===== config.mk =====
export PLATFORM = ihp-sg13g2
export DESIGN_NAME = jkff_bank_sched
export DESIGN_NICKNAME = d
export VERILOG_FILES = /design/src/rtl/jkff_bank_sched.sv
export SDC_FILE = /design/constraint.sdc
export NUM_CORES = 1
export LEC_CHECK = 0
export ABC_AREA = 0
export BUFFER_PORTS_ARGS = -buffer_cell sg13g2_buf_4
export CORE_UTILIZATION = 29
export CTS_CLUSTER_SIZE = 4
export DETAILED_ROUTE_END_ITERATION = 8
export HOLD_SLACK_MARGIN = 0.02
export SLEW_MARGIN = 25
export SYNTH_ARGS = -nofsm -noshare
export SYNTH_HDL_FRONTEND = slang
export SYNTH_SLANG_ARGS = --single-unit

===== constraint.sdc =====
create_clock -name clk -period 2 [get_ports clk]
set_input_delay 0.1 -clock clk [delete_from_list [all_inputs] [get_ports clk]]
set_output_delay 0.1 -clock clk [all_outputs]
set_load 0.05 [all_outputs]

===== src/rtl/jkff_bank_sched.sv =====
// jkff_bank_sched: round-robin command scheduler driving a JK flip-flop bank; define JKFF_SCHED_CHECK_EN to add a result check
module jkff_bank_sched #(
    parameter int N     = 8,
    parameter int IDX_W = 3
) (
    input  logic             clk,
    input  logic             reset,
    input  logic             req0_valid,
    input  logic [1:0]       req0_op,
    input  logic [IDX_W-1:0] req0_idx,
    output logic             req0_ready,
    input  logic             req1_valid,
    input  logic [1:0]       req1_op,
    input  logic [IDX_W-1:0] req1_idx,
    output logic             req1_ready,
    output logic [N-1:0]     j_out,
    output logic [N-1:0]     k_out,
    input  logic [N-1:0]     q_in,
    output logic             busy,
    output logic             done,
    output logic             done_src,
    output logic             done_q,
    output logic             bad_idx,
    output logic             err
);
    typedef enum logic [1:0] {IDLE, ISSUE, SETTLE} state_t;
    state_t           state;
    logic             ptr;
    logic             src;
    logic [IDX_W-1:0] idx;
    logic             gnt0;
    logic             gnt1;
    logic [1:0]       sel_op;
    logic [IDX_W-1:0] sel_idx;
    logic [N-1:0]     sel_oh;
    logic [N-1:0]     cur_oh;
    logic             cur_q;
`ifdef JKFF_SCHED_CHECK_EN
    logic [1:0]       op;
    logic             old_q;
    logic             exp_q;
`endif

    // An index outside the bank maps to an all-zero select, so it can never drive a flop
    function automatic logic [N-1:0] onehot(input logic [IDX_W-1:0] x);
        onehot = '0;
        for (int i = 0; i < N; i++) onehot[i] = (x == IDX_W'(i));
    endfunction

    // Grant while idle: pointer holder wins a tie, otherwise the sole valid requester
    always_comb begin
        gnt0    = reset && state == IDLE && req0_valid && (!ptr || !req1_valid);
        gnt1    = reset && state == IDLE && req1_valid && (ptr || !req0_valid);
        sel_op  = gnt1 ? req1_op : req0_op;
        sel_idx = gnt1 ? req1_idx : req0_idx;
        sel_oh  = onehot(sel_idx);
        cur_oh  = onehot(idx);
        cur_q   = |(q_in & cur_oh);
`ifdef JKFF_SCHED_CHECK_EN
        exp_q   = op == 2'b00 ? old_q : op == 2'b01 ? 1'b0 : op == 2'b10 ? 1'b1 : ~old_q;
`endif
    end

    assign req0_ready = gnt0;
    assign req1_ready = gnt1;
    assign busy       = state != IDLE;
`ifndef JKFF_SCHED_CHECK_EN
    assign err        = 1'b0;
`endif

    // Accept, drive J/K for exactly one edge, then report the settled Q
    always_ff @(posedge clk or negedge reset) begin
        if (!reset) begin
            state    <= IDLE;
            ptr      <= 1'b0;
            src      <= 1'b0;
            idx      <= '0;
            j_out    <= '0;
            k_out    <= '0;
            done     <= 1'b0;
            done_src <= 1'b0;
            done_q   <= 1'b0;
            bad_idx  <= 1'b0;
`ifdef JKFF_SCHED_CHECK_EN
            op       <= 2'b00;
            old_q    <= 1'b0;
            err      <= 1'b0;
`endif
        end else begin
            case (state)
                IDLE: begin
                    done    <= 1'b0;
                    bad_idx <= 1'b0;
`ifdef JKFF_SCHED_CHECK_EN
                    err     <= 1'b0;
`endif
                    if (gnt0 || gnt1) begin
                        src   <= gnt1;
                        idx   <= sel_idx;
                        ptr   <= ~gnt1;
                        j_out <= sel_op[1] ? sel_oh : '0;
                        k_out <= sel_op[0] ? sel_oh : '0;
`ifdef JKFF_SCHED_CHECK_EN
                        op    <= sel_op;
                        old_q <= |(q_in & sel_oh);
`endif
                        state <= ISSUE;
                    end
                end
                ISSUE: begin
                    j_out <= '0;
                    k_out <= '0;
                    state <= SETTLE;
                end
                SETTLE: begin
                    done     <= 1'b1;
                    done_src <= src;
                    done_q   <= cur_q;
                    bad_idx  <= ~|cur_oh;
`ifdef JKFF_SCHED_CHECK_EN
                    err      <= |cur_oh && cur_q != exp_q;
`endif
                    state    <= IDLE;
                end
                default: state <= IDLE;
            endcase
        end
    end
endmodule


===== ihp-sg13g2_excerpts/config.mk =====
# Some lines of ihp-sg13g2/config.mk
# A value set with ?= is a default, which the design's own settings replace.
export DONT_USE_CELLS += \
sg13g2_lgcp_1 \
sg13g2_sighold \
sg13g2_slgcp_1 \
sg13g2_dfrbp_2
export IO_PLACER_V ?= Metal2
export IO_PLACER_H ?= Metal3
export CORE_MARGIN ?= 17.5
export PLACE_DENSITY ?= 0.65
export MIN_ROUTING_LAYER    ?= Metal2
export MAX_ROUTING_LAYER    ?= Metal5

===== ihp-sg13g2_excerpts/tech.lef =====
# Some lines of ihp-sg13g2/lef/sg13g2_tech.lef
LAYER Metal1
  TYPE ROUTING ;
  DIRECTION HORIZONTAL ;
  PITCH 0.42 ;
  WIDTH 0.16 ;
END Metal1
LAYER Metal2
  TYPE ROUTING ;
  DIRECTION VERTICAL ;
  PITCH 0.48 ;
  WIDTH 0.20 ;
END Metal2
LAYER Metal3
  TYPE ROUTING ;
  DIRECTION HORIZONTAL ;
  PITCH 0.42 ;
  WIDTH 0.20 ;
END Metal3
LAYER Metal4
  TYPE ROUTING ;
  DIRECTION VERTICAL ;
  PITCH 0.48 ;
  WIDTH 0.20 ;
END Metal4
LAYER Metal5
  TYPE ROUTING ;
  DIRECTION HORIZONTAL ;
  PITCH 0.42 ;
  WIDTH 0.20 ;
END Metal5
# Some lines of ihp-sg13g2/lef/sg13g2_stdcell.lef
SITE CoreSite
  CLASS CORE ;
  SIZE 0.48 BY 3.78 ;
END CoreSite

===== ihp-sg13g2_excerpts/setRC.tcl =====
# Some lines of ihp-sg13g2/setRC.tcl
# kohm/um and pF/um, for estimates until the routed wires are extracted.
set_layer_rc -layer Metal2 -resistance 2.53519E-03 -capacitance 1.69121E-04
set_layer_rc -layer Metal3 -resistance 1.54329E-03 -capacitance 1.82832E-04
set_layer_rc -layer Metal4 -resistance 6.31424E-04 -capacitance 1.66454E-04
set_layer_rc -layer Metal5 -resistance 6.84051E-04 -capacitance 8.57431E-05
set_wire_rc -signal -resistance 2.07259E-03 -capacitance 1.73072E-04
set_wire_rc -clock -resistance 2.48603E-03 -capacitance 1.44812E-04

===== ihp-sg13g2_excerpts/cells.lib =====
/* Parts of the Liberty data used for synthesis and timing (excerpt, values as in the source).
   Cells: for some kinds of gate, the type with the most instances after synthesis of run 1. Some
   cells of the worst setup path after layout of run 1 are included. Some of that path's arcs have
   their delay table, with only the index points near the path's slews and loads. Everything else is
   left out. */
/* ihp-sg13g2/lib/sg13g2_stdcell_typ_1p20V_25C.lib */
library (sg13g2_stdcell_typ_1p20V_25C) {
  delay_model : table_lookup;
  capacitive_load_unit (1,pf);
  leakage_power_unit : "1pW";
  time_unit : "1ns";
  voltage_unit : "1V";
  input_threshold_pct_fall : 50;
  input_threshold_pct_rise : 50;
  nom_temperature : 25;
  nom_voltage : 1.2;
  output_threshold_pct_fall : 50;
  output_threshold_pct_rise : 50;
  slew_lower_threshold_pct_fall : 20;
  slew_lower_threshold_pct_rise : 20;
  slew_upper_threshold_pct_fall : 80;
  slew_upper_threshold_pct_rise : 80;
  operating_conditions (sg13g2_stdcell_typ_1p20V_25C) {
    process : 1;
    temperature : 25;
    voltage : 1.2;
  }
  lu_table_template (TIMING_DELAY_7x7ds1) {
    variable_1 : input_net_transition;
    variable_2 : total_output_net_capacitance;
  }
  cell (sg13g2_buf_4) {
    area : 14.5152;
    pin (X) {
      direction : "output";
      function : "A";
      max_capacitance : 1.2;
      timing () {
        related_pin : "A";
        timing_sense : positive_unate;
        timing_type : combinational;
        cell_rise (TIMING_DELAY_7x7ds1) {
          index_1 ("0.0966, 0.174");
          index_2 ("0.001, 0.0936, 0.156");
          values ( \
            "0.112562, 0.189354, 0.233147", \
            "0.142069, 0.221334, 0.264958" \
          );
        }
      }
    }
    pin (A) {
      direction : "input";
      capacitance : 0.00370215;
      rise_capacitance : 0.0038592;
      fall_capacitance : 0.00354511;
    }
  }
  cell (sg13g2_dfrbpq_1) {
    area : 48.9888;
    cell_leakage_power : 510.516;
    pin (Q) {
      direction : "output";
      function : "IQ";
      max_capacitance : 0.3;
      timing () {
        related_pin : "CLK";
        timing_sense : non_unate;
        timing_type : rising_edge;
        cell_fall (TIMING_DELAY_7x7ds1) {
          index_1 ("0.0186, 0.0966, 0.174");
          index_2 ("0.0234, 0.039");
          values ( \
            "0.209118, 0.243731", \
            "0.246853, 0.281603", \
            "0.272107, 0.306819" \
          );
        }
      }
    }
    pin (CLK) {
      direction : "input";
      capacitance : 0.00276968;
      rise_capacitance : 0.00296935;
      fall_capacitance : 0.00253673;
    }
    pin (D) {
      direction : "input";
      capacitance : 0.00141962;
      rise_capacitance : 0.00140953;
      fall_capacitance : 0.00142972;
    }
    pin (RESET_B) {
      direction : "input";
      capacitance : 0.00508666;
      rise_capacitance : 0.00509659;
      fall_capacitance : 0.00507838;
    }
    ff (IQ,IQN) {
      clear : "RESET_B'";
      clocked_on : "CLK";
      next_state : "D";
    }
  }
  cell (sg13g2_inv_1) {
    area : 5.4432;
    pin (Y) {
      direction : "output";
      function : "!(A)";
      max_capacitance : 0.3;
      timing () {
        related_pin : "A";
        timing_sense : negative_unate;
        timing_type : combinational;
        cell_rise (TIMING_DELAY_7x7ds1) {
          index_1 ("0.174, 0.3294, 0.6408, 1.263");
          index_2 ("0.001, 0.0234");
          values ( \
            "0.0494593, 0.16103", \
            "0.06145, 0.213087", \
            "0.0755205, 0.288689", \
            "0.0904964, 0.386189" \
          );
        }
      }
    }
    pin (A) {
      direction : "input";
      capacitance : 0.00286745;
      rise_capacitance : 0.0029192;
      fall_capacitance : 0.00281571;
    }
  }
  cell (sg13g2_nand2_1) {
    area : 7.2576;
    cell_leakage_power : 81.2456;
    pin (Y) {
      direction : "output";
      function : "!(A*B)";
      max_capacitance : 0.3;
    }
    pin (A) {
      direction : "input";
      capacitance : 0.00288593;
      rise_capacitance : 0.00292764;
      fall_capacitance : 0.00284422;
    }
    pin (B) {
      direction : "input";
      capacitance : 0.00297812;
      rise_capacitance : 0.00309603;
      fall_capacitance : 0.0028602;
    }
  }
  cell (sg13g2_nand4_1) {
    area : 10.8864;
    pin (Y) {
      direction : "output";
      function : "!(A*B*C*D)";
      max_capacitance : 0.3;
      timing () {
        related_pin : "C";
        timing_sense : negative_unate;
        timing_type : combinational;
        cell_fall (TIMING_DELAY_7x7ds1) {
          index_1 ("0.0186, 0.0966");
          index_2 ("0.039, 0.0648");
          values ( \
            "0.379621, 0.581898", \
            "0.410026, 0.612881" \
          );
        }
      }
    }
    pin (A) {
      direction : "input";
      capacitance : 0.00287103;
      rise_capacitance : 0.00290247;
      fall_capacitance : 0.00283958;
    }
    pin (B) {
      direction : "input";
      capacitance : 0.00301034;
      rise_capacitance : 0.00310698;
      fall_capacitance : 0.00291369;
    }
    pin (C) {
      direction : "input";
      capacitance : 0.00302907;
      rise_capacitance : 0.00313842;
      fall_capacitance : 0.00291972;
    }
    pin (D) {
      direction : "input";
      capacitance : 0.00299934;
      rise_capacitance : 0.00312127;
      fall_capacitance : 0.00287742;
    }
  }
  cell (sg13g2_nor2_2) {
    area : 10.8864;
    pin (Y) {
      direction : "output";
      function : "!(A+B)";
      max_capacitance : 0.3;
      timing () {
        related_pin : "B";
        timing_sense : negative_unate;
        timing_type : combinational;
        cell_rise (TIMING_DELAY_7x7ds1) {
          index_1 ("0.0186, 0.0966");
          index_2 ("0.001, 0.0234");
          values ( \
            "0.0310609, 0.0993172", \
            "0.0515849, 0.133242" \
          );
        }
      }
    }
    pin (A) {
      direction : "input";
      capacitance : 0.00580332;
      rise_capacitance : 0.0057576;
      fall_capacitance : 0.00584904;
    }
    pin (B) {
      direction : "input";
      capacitance : 0.00560432;
      rise_capacitance : 0.00575112;
      fall_capacitance : 0.00545751;
    }
  }
  cell (sg13g2_o21ai_1) {
    area : 9.072;
    cell_leakage_power : 126.64;
    pin (Y) {
      direction : "output";
      function : "!((A1+A2)*B1)";
      max_capacitance : 0.3;
    }
    pin (A1) {
      direction : "input";
      capacitance : 0.00337155;
      rise_capacitance : 0.00346418;
      fall_capacitance : 0.00327892;
    }
    pin (A2) {
      direction : "input";
      capacitance : 0.0033406;
      rise_capacitance : 0.00352754;
      fall_capacitance : 0.00315366;
    }
    pin (B1) {
      direction : "input";
      capacitance : 0.00320963;
      rise_capacitance : 0.00329962;
      fall_capacitance : 0.00311964;
    }
  }
}

# --- Word level (Yosys, flattened, before mapping) ---
# Cells that the tools add are included.
totals:
  wordCells: 63
  reg_bits: 27
op_classes:
  reduce_logical: 22
  muxes: 12
  n_bitwise: 2
  eq_ne: 17
ops:
  columns: ["cell", "n"]
  rows:
  - ["2-to-1 mux 8 bit", 4]
  - ["case mux 8 bit (2 select lines)", 2]
  - ["equality test 3 bit (second input constant)", 8]
  - ["OR reduction 8 bit", 2]
  - ["equality test 3 x 2 -> 1 bit (second input constant)", 4]
  - ["bitwise AND 8 bit", 1]
  - ["equality test 3 x 1 -> 1 bit (second input constant)", 2]
  - ["logical NOT 3 bit", 2]
  - ["nonzero test 2 bit", 3]
  - ["logical AND 1 bit", 5]
  - ["logical NOT 1 bit", 4]
  - ["2-to-1 mux 2 bit", 2]
  - ["case mux 1 bit (2 select lines)", 2]
  - ["case mux 2 bit (2 select lines)", 1]
  - ["AND reduction 2 bit", 2]
  - ["logical OR 1 bit", 3]
  - ["2-to-1 mux 3 bit", 1]
  - ["equality test 2 x 1 -> 1 bit (second input constant)", 1]
  - ["equality test 2 bit (second input constant)", 1]
  - ["logical NOT 2 bit", 1]
  - ["inequality test 2 x 1 -> 1 bit (second input constant)", 1]
  - ["NOT 1 bit", 1]

# --- Logic depth before layout (Yosys ltp) ---
# Gate-level depths: netlist of run 1.
depth:
  word_depth: 9
  mapped_depth: 6

# --- Least setup slack after synthesis of run 1 ---
# OpenSTA, ideal clock, no wires.
synth_timing:
  path_kind: "flip-flop to flip-flop"
  startpoint: "register ptr"
  endpoint: "register src"
  setup_ns: 0.119
  t_arrival_ns: 0.836
  stages_incl_launch_ff: 6
  path_slack_ns: 1.045
  synth_period_minus_slack_ns: 0.955
  n_path_buf: 1
  cell_sequence: "dfrbpq_1 nand2b_2 nand4_1 buf_4 inv_1 a21o_1"
synth_between:
  elab_cells_between_ends: 7
synth_lines:
  columns: ["item", "line", "text"]
  rows:
  - ["start, declared", "28", "logic ptr;"]
  - ["start signal, assigned", "100", "ptr <= ~gnt1;"]
  - ["logical OR 1 bit *", "53", "gnt1 = reset && state == IDLE && req1_valid && (ptr || !req0_valid);"]
  - ["logical AND 1 bit *", "53", null]
  - ["via req1_ready", "15", "output logic req1_ready,"]
  - ["logical OR 1 bit", "97", "if (gnt0 || gnt1) begin"]
  - ["AND reduction 2 bit (no line)", null, null]
  - ["end signal, assigned", "98", "src <= gnt1;"]
  - ["end, declared", "29", "logic src;"]
# Mark *: on every way through the listed nets, which the timed path passes. The rest lies on a longest branch.
# A chain may end at the register's enable or synchronous reset.

# --- Worst setup path after layout of run 1 ---
layout_timing:
  startpoint: "register state[0]"
  endpoint: "output port req1_ready"
layout_between:
  elab_chain_cells: 4
layout_rtl:
  columns: ["item", "line", "text"]
  rows:
  - ["start, declared", "27", "state_t state;"]
  - ["start signal, assigned", "74", "state <= IDLE;"]
  - ["start signal, assigned", "107", "state <= ISSUE;"]
  - ["start signal, assigned", "113", "state <= SETTLE;"]
  - ["logical NOT 2 bit", "53", null]
  - ["logical AND 1 bit (3 in a row)", "53", null]
  - ["end, declared", "15", null]
# Every way passes these cells.

# --- Use of the excerpt's cells after synthesis of run 1 ---
synth_cell_usage:
  columns: ["cell_type", "n", "total_area_um2"]
  rows:
  - ["dfrbpq_1", 26, 1273.7]
  - ["o21ai_1", 21, 190.5]
  - ["nand2_1", 20, 145.2]
  - ["inv_1", 5, 27.2]
  - ["buf_4", 1, 14.5]
  - ["nand4_1", 1, 10.9]
  - ["nor2_2", 1, 10.9]
  - ["other types (16)", 50, 660.4]
  - ["total", 125, 2333.3]

# --- Worst setup path after layout of run 1, arc by arc ---
# Extracted parasitics: loads include the wires, and delays are computed at the effective capacitance, not at the whole load.
layout_launch:
  path_kind: "flip-flop to output port"
  launch_clk_at_ns: 0.2007
layout_path_arcs:
  columns: ["cell_type", "pins", "edge_in_out", "input_wire_delay_ns", "input_slew_ns", "load_pF", "cell_delay_ns", "out_arrival_ns"]
  rows:
  - ["dfrbpq_1", "CLK to Q", "rise to fall", 0.0000, 0.0538, 0.0246, 0.2287, 0.4294]
  - ["nor2_2", "B to Y", "fall to rise", 0.0003, 0.0813, 0.0158, 0.0996, 0.5293]
  - ["nand4_1", "C to Y", "rise to fall", 0.0001, 0.0883, 0.0531, 0.5166, 1.0461]
  - ["inv_1", "A to Y", "fall to rise", 0.0003, 0.5908, 0.0098, 0.1534, 1.1998]
  - ["buf_4", "A to X", "rise to rise", 0.0001, 0.1360, 0.0535, 0.1714, 1.3712]
layout_capture:
  t_arrival_ns: 1.3719
  required_time_ns: 1.9000
  path_slack_ns: 0.5281

==> results of run 1 <==
-- sequential cells by signal, indices dropped and copies added, names as in the netlist --
name	count
ptr	1
done	1
j_out	8
src	1
done_src	1
k_out	8
state	2
idx	3
done_q	1
-- logic make-up after synthesis --
logic type      after synthesis  synth area share
buf+inv                      11            0.0350
simple gates                 42             0.165
mux                          13             0.122
compound gates               32             0.129
flops                        26             0.546
other cells                   1           0.00311
-- synth_stat cells --
| cell | instances |
|---|---|
| dfrbpq_1 | 26 |
| o21ai_1 | 21 |
| nand2_1 | 20 |
| a21oi_1 | 8 |
| mux2_1 | 6 |
| nand2b_1 | 6 |
| and4_1 | 5 |
| inv_1 | 5 |
| mux2_2 | 5 |
| a21o_1 | 3 |
| buf_1 | 3 |
| buf_2 | 2 |
| mux4_1 | 2 |
| nor2_1 | 2 |
| nor2b_1 | 2 |
| or2_1 | 2 |
| buf_4 | 1 |
| nand2b_2 | 1 |
| nand3_1 | 1 |
| nand4_1 | 1 |
| nor2_2 | 1 |
| nor3_2 | 1 |
| tielo | 1 |
-- power by group --
group,internal (uW),switching [uW]
combinational,141,155
clock,95.6,115
sequential,792,35.1
-- final timing paths --
kind                                            from                   end  slack (ps)  depth (start not counted)
worst max-delay path            state[0]$_DFFE_PN0P_            req1_ready         530                          4
worst min-delay path                      req0_valid       ptr$_DFFE_PN0P_         130                          3
worst max register to register  state[0]$_DFFE_PN0P_  j_out[3]$_DFFE_PN0P_         590                          4
worst min register to register  k_out[4]$_DFFE_PN0P_  k_out[4]$_DFFE_PN0P_         290                          2
max in group asynchronous                      reset  k_out[7]$_DFFE_PN0P_        1370                          3
min in group asynchronous                      reset    done_q$_DFFE_PN0P_         280                          2
-- through the flow --
step           power [uW]  instances  hold slack [ps]
2_1_floorplan        1020        126              197
4_1_cts              1340        178              126
3_5_place_dp         1140        171              279
5_1_grt              1380        178              131
6_report             1330        178              134
3_3_place_gp         1130        171              280
-- area by class of cell --
| cell class | instances | area (um^2) |
|---|---|---|
| Timing Repair Buffer | 51 | 682 |
| Fill cell | 483 | 4710 |
| Sequential cell | 26 | 1270 |
| Inverter | 5 | 27.2 |
| Clock buffer | 5 | 72.6 |
| Tie cell | 2 | 14.5 |
| Clock inverter | 2 | 10.9 |
| Multi-Input combinational cell | 87 | 971 |
-- per-layer routing --
metal / routed length [um] / vias up
Metal5: 0 / -
Metal3: 2050 / 7
Metal4: 42 / 0
Metal2: 2680 / 476
Metal1: - / 557
-- critical path, stage by stage (launching register included) --
cell and delay (ps):
dfrbpq_1 230, nor2_2 100, nand4_1 520, inv_1 150, buf_4 170
==> out/results.ini, run 1 <==
[status]
status=finished clean

[global_route]
grtUsagemetal4=0
grt-busiest-layer=Metal2
metal3_usage=0.0665
grt-ovfl-total=0
grt_usage=0.0430
globalRoutemetal2Util=0.111
first_global_vias=1090
grt_pass1_wl_um=7300
antenna_found_initial=0
grt_max_degree=9

[sta]
setup-tns-final_ps=0
period_share=0.736
rsz0062_at_grt=no
max_freq_ghz=0.679
drv_slew=0
setup_slack_ps=528
fin_crit_ps=1470
setup_viol=0
finClkSkew_ps=8.81
hold_viol=0
worst-slew-pin-transition_ps=591
drv_fanout=0
slew-limit-headroom=0.764

[setup_path]
required_ps=1900
worstPathArrival_ps=1370
crit_type=reg2out
crit_path_end_kind=output pin
cp_max_fo=8
cp-start-kind=flip-flop

[detailed_routing]
drtIter0Drc=28
vias_per_cell=5.84
firstDrtPassIters=4
final_antenna_net_count=0
via_count=1040
wl_per_cell_um=26.8
drc=0
routed_wl_um=4780

[layout]
drive_gt1_frac=0.315
layout_common_cells=buf_4, dfrbpq_1, o21ai_1
finalInstanceArea_um2=3050
diodes=0
syn2layout_area_growth_pct=30.8
layout.nets=200
post-route-util=0.393
final_common_cell=buf_4

[placed_design]
dpl_cell_area_um2=2970
port_buffers=43
pre_cts_ws_ps=603
gp_congestion=0.483
place_hpwl_um=3840

[clock_tree]
htree_num_levels=2
postCtsSetupBuffers=0
clock_sinks=26
cts.clk_slew.worst_paths_ps=50
cts_root_buf=buf_4
holdBufCountCts=0
cts_tree=done
ctsResizeCount=0
cts_inserted_buffers=5
cts.path.max_buffers=2
insertion_delay_ps=200

[pwr]
peakVddDrop_mv=2.23
power.density_nw_per_um2=437
power_leakage_uw=0.315

[yosys]
syn_area_um2=2330
yosysSeqAreaShare=0.546
synth_area_per_cell_um2=18.7
netlist.area_leader.share=0.546
synth_warnings=1
synth_area_leaders=dfrbpq_1, o21ai_1, nand2_1
yosysTopAreaCell=dfrbpq_1
synth.distinct_cells=23
syn_inst=125
ys_seq_elements=26

[die]
rows=23
coreArea_um2=7760
die_x_um=125
num_io_pins=46
die-area_um2=15600
die_h_um=125
tapCellCount=0
initial_core_util=0.301

[run]
cap_violations=0

[worst_hold_path]
hp-class=in2reg

Note: power is estimated with default switching activity, not from simulation.
==> run 2, diff against run 1 <==
==> constraint.sdc (replaced) <==
create_clock -name clk -period 1.3 [get_ports clk]
set_input_delay 0.065 -clock clk [delete_from_list [all_inputs] [get_ports clk]]
set_output_delay 0.065 -clock clk [all_outputs]
set_load 0.05 [all_outputs]
==> out/results.ini, run 2 (synthesis results as in run 1) <==
[setup_path]
crit_type=reg2out
r2r-end=j_out[4]$_DFFE_PN0P_
cp-start-kind=flip-flop
rr_worst_depth=5  ; +1
slowest_stage=dfrbpq_1
ff2ff_setup_slack_ps=190  ; -400 ps
cp_num_buf_inv=3  ; +1
worstPathArrival_ps=1080  ; -290 ps
crit_path_end_kind=output pin
r2r_start=state[1]$_DFFE_PN0P_
cp_max_fo=8  ; unchanged
path_cells=nor2_2 -> nand4_1 -> buf_1 -> inv_1 -> buf_4
critPathMaxStageDelay_ps=230  ; -290 ps
critical-path-top-delay-family=buffers and inverters
required_ps=1240  ; -660 ps

[pwr]
p_comb_frac=0.223  ; +0.002
power_frac_seq=0.623  ; +0.002
cellInternalPower_uw=1580  ; +54%
swShare=0.224  ; -0.00403
peakVddDrop_mv=5.28  ; +140%
clockPowerShare=0.154  ; -0.004
power.density_nw_per_um2=666  ; +52%
power_leakage_uw=0.313  ; -0.56%
power.switching_uw=458  ; +50%

[global_route]
grt_max_degree=9  ; unchanged
grt_usage=0.0447  ; +0.00171
grt_pass1_wl_um=7720  ; +5.7%
first_global_vias=1160  ; +6.4%
antenna_found_initial=0  ; unchanged
grt-ovfl-total=0  ; unchanged

[detailed_routing]
wl_metal3_um=1980  ; -3.5%
drtIter0Drc=64  ; +130%
final_antenna_net_count=0  ; unchanged
via_count=1016  ; -2.3%
routed_wl_um=4800  ; +0.38%
metal4_length_um=21  ; -50%
wl_metal2_um=2790  ; +4.1%
vias_per_cell=5.64  ; -3.4%
firstDrtPassIters=4  ; unchanged
wl_per_cell_um=26.6  ; -0.74%
drc=0  ; unchanged
maxUsedRoutingLayer=Metal4

[die]
die-area_um2=15600  ; unchanged
die_x_um=125  ; unchanged
tapCellCount=0  ; unchanged
coreArea_um2=7760  ; unchanged
die_h_um=125  ; unchanged
num_io_pins=46  ; unchanged
initial_core_util=0.301  ; unchanged
rows=23  ; unchanged

[sta]
setup_viol=0  ; unchanged
max_freq_ghz=0.875
drv_slew=0  ; unchanged
worst-slew-pin-transition_ps=234  ; -357 ps
drv_fanout=0  ; unchanged
slew-limit-headroom=0.907  ; +0.142
rsz0062_at_grt=no
setup-tns-final_ps=0  ; unchanged
finClkSkew_ps=4.35  ; -4.46 ps
fin_crit_ps=1140
setup_slack_ps=157  ; -371 ps
period_share=0.879
hold_viol=0  ; unchanged

[clock_tree]
cts.clk_slew.worst_paths_ps=50  ; about the same
insertion_delay_ps=190  ; about the same
cts_tree=done
cts_root_buf=buf_4
cts.path.max_buffers=2  ; unchanged
cts_inserted_buffers=5  ; unchanged
htree_num_levels=2  ; unchanged
postCtsSetupBuffers=0  ; unchanged
holdBufCountCts=0  ; unchanged
ctsResizeCount=0  ; unchanged
clock_sinks=26  ; unchanged

[placed_design]
place_hpwl_um=3950  ; +3.0%
pre_cts_ws_ps=213  ; -390 ps
port_buffers=43  ; unchanged
gp_congestion=0.485  ; +0.35%

[layout]
reg_top3=j_out (8), k_out (8), idx (3)
fillers=495  ; +2.5%
layout.nets=202  ; +1.0%
post-route-util=0.395  ; +0.00187
final_common_cell=buf_4
diodes=0  ; unchanged
drive_gt1_frac=0.311  ; -0.00350
syn2layout_area_growth_pct=31.4
layout_common_cells=buf_4, dfrbpq_1, o21ai_1

[status]
status=finished clean

[run]
cap_violations=0  ; unchanged

[worst_hold_path]
hp-class=in2async

[run 2: cell types whose count changed in the layout (fill, tap and decap cells not counted), sizes merged]
cell,previous run,this run
buf,56,58
[run 2: final cells by class]
class | instances | area [um^2] | share of cell area
Inverter | 5 | 27.2 | 0.00888
Timing Repair Buffer | 53 | 697 | 0.227
Sequential cell | 26 | 1270 | 0.415
Clock inverter | 2 | 10.9 | 0.00355
Tie cell | 2 | 14.5 | 0.00473
Clock buffer | 5 | 72.6 | 0.0237
Multi-Input combinational cell | 87 | 971 | 0.317
[run 2: worst max path at each step]
stage | startpoint | endpoint | slack, ps | cells past startpoint
finish | state[1]$_DFFE_PN0P_ | req1_ready | 160 | 5
global route | state[1]$_DFFE_PN0P_ | req1_ready | 50 | 5
CTS | state[1]$_DFFE_PN0P_ | req1_ready | 140 | 5
detailed placement | state[1]$_DFFE_PN0P_ | k_out[0]$_DFFE_PN0P_ | 210 | 5
global placement | state[1]$_DFFE_PN0P_ | j_out[5]$_DFFE_PN0P_ | 230 | 5
floorplan | ptr$_DFFE_PN0P_ | src$_DFFE_PN0P_ | 350 | 5
[run 2: power groups by stage]
stage	registers [uW]	clock network [uW]	logic, uW
after floorplan	1370	0	205
after global placement	1290	0	458
after detailed placement	1290	0	458
after CTS	1270	327	461
after global routing	1280	359	491
final	1270	315	456
[run 2: metal layers]
metal | GRT usage | vias to the layer above
Metal1 | - | 566
Metal2 | 0.119 | 444
Metal3 | 0.0670 | 6
Metal4 | 0 | 0
Metal5 | 0 | -
[run 2: worst reg2reg max path, stage delays in order, from the launching register on]
cell      delay [ps]
dfrbpq_1         230
nor2_2           110
nand4_1          120
buf_1            190
mux2_2           220
o21ai_1          110
[run 2: through the flow]
stage | hold slack (ps) | instance area, um^2 | total power [uW] | cells
after global placement | 267 | 2980 | 1750 | 173
after detailed placement | 267 | 2980 | 1750 | 173
final | 69.3 | 3070 | 2040 | 180
after global routing | 56.8 | 3070 | 2130 | 180
after floorplan | 162 | 2340 | 1570 | 126
after CTS | 63.4 | 3070 | 2060 | 180
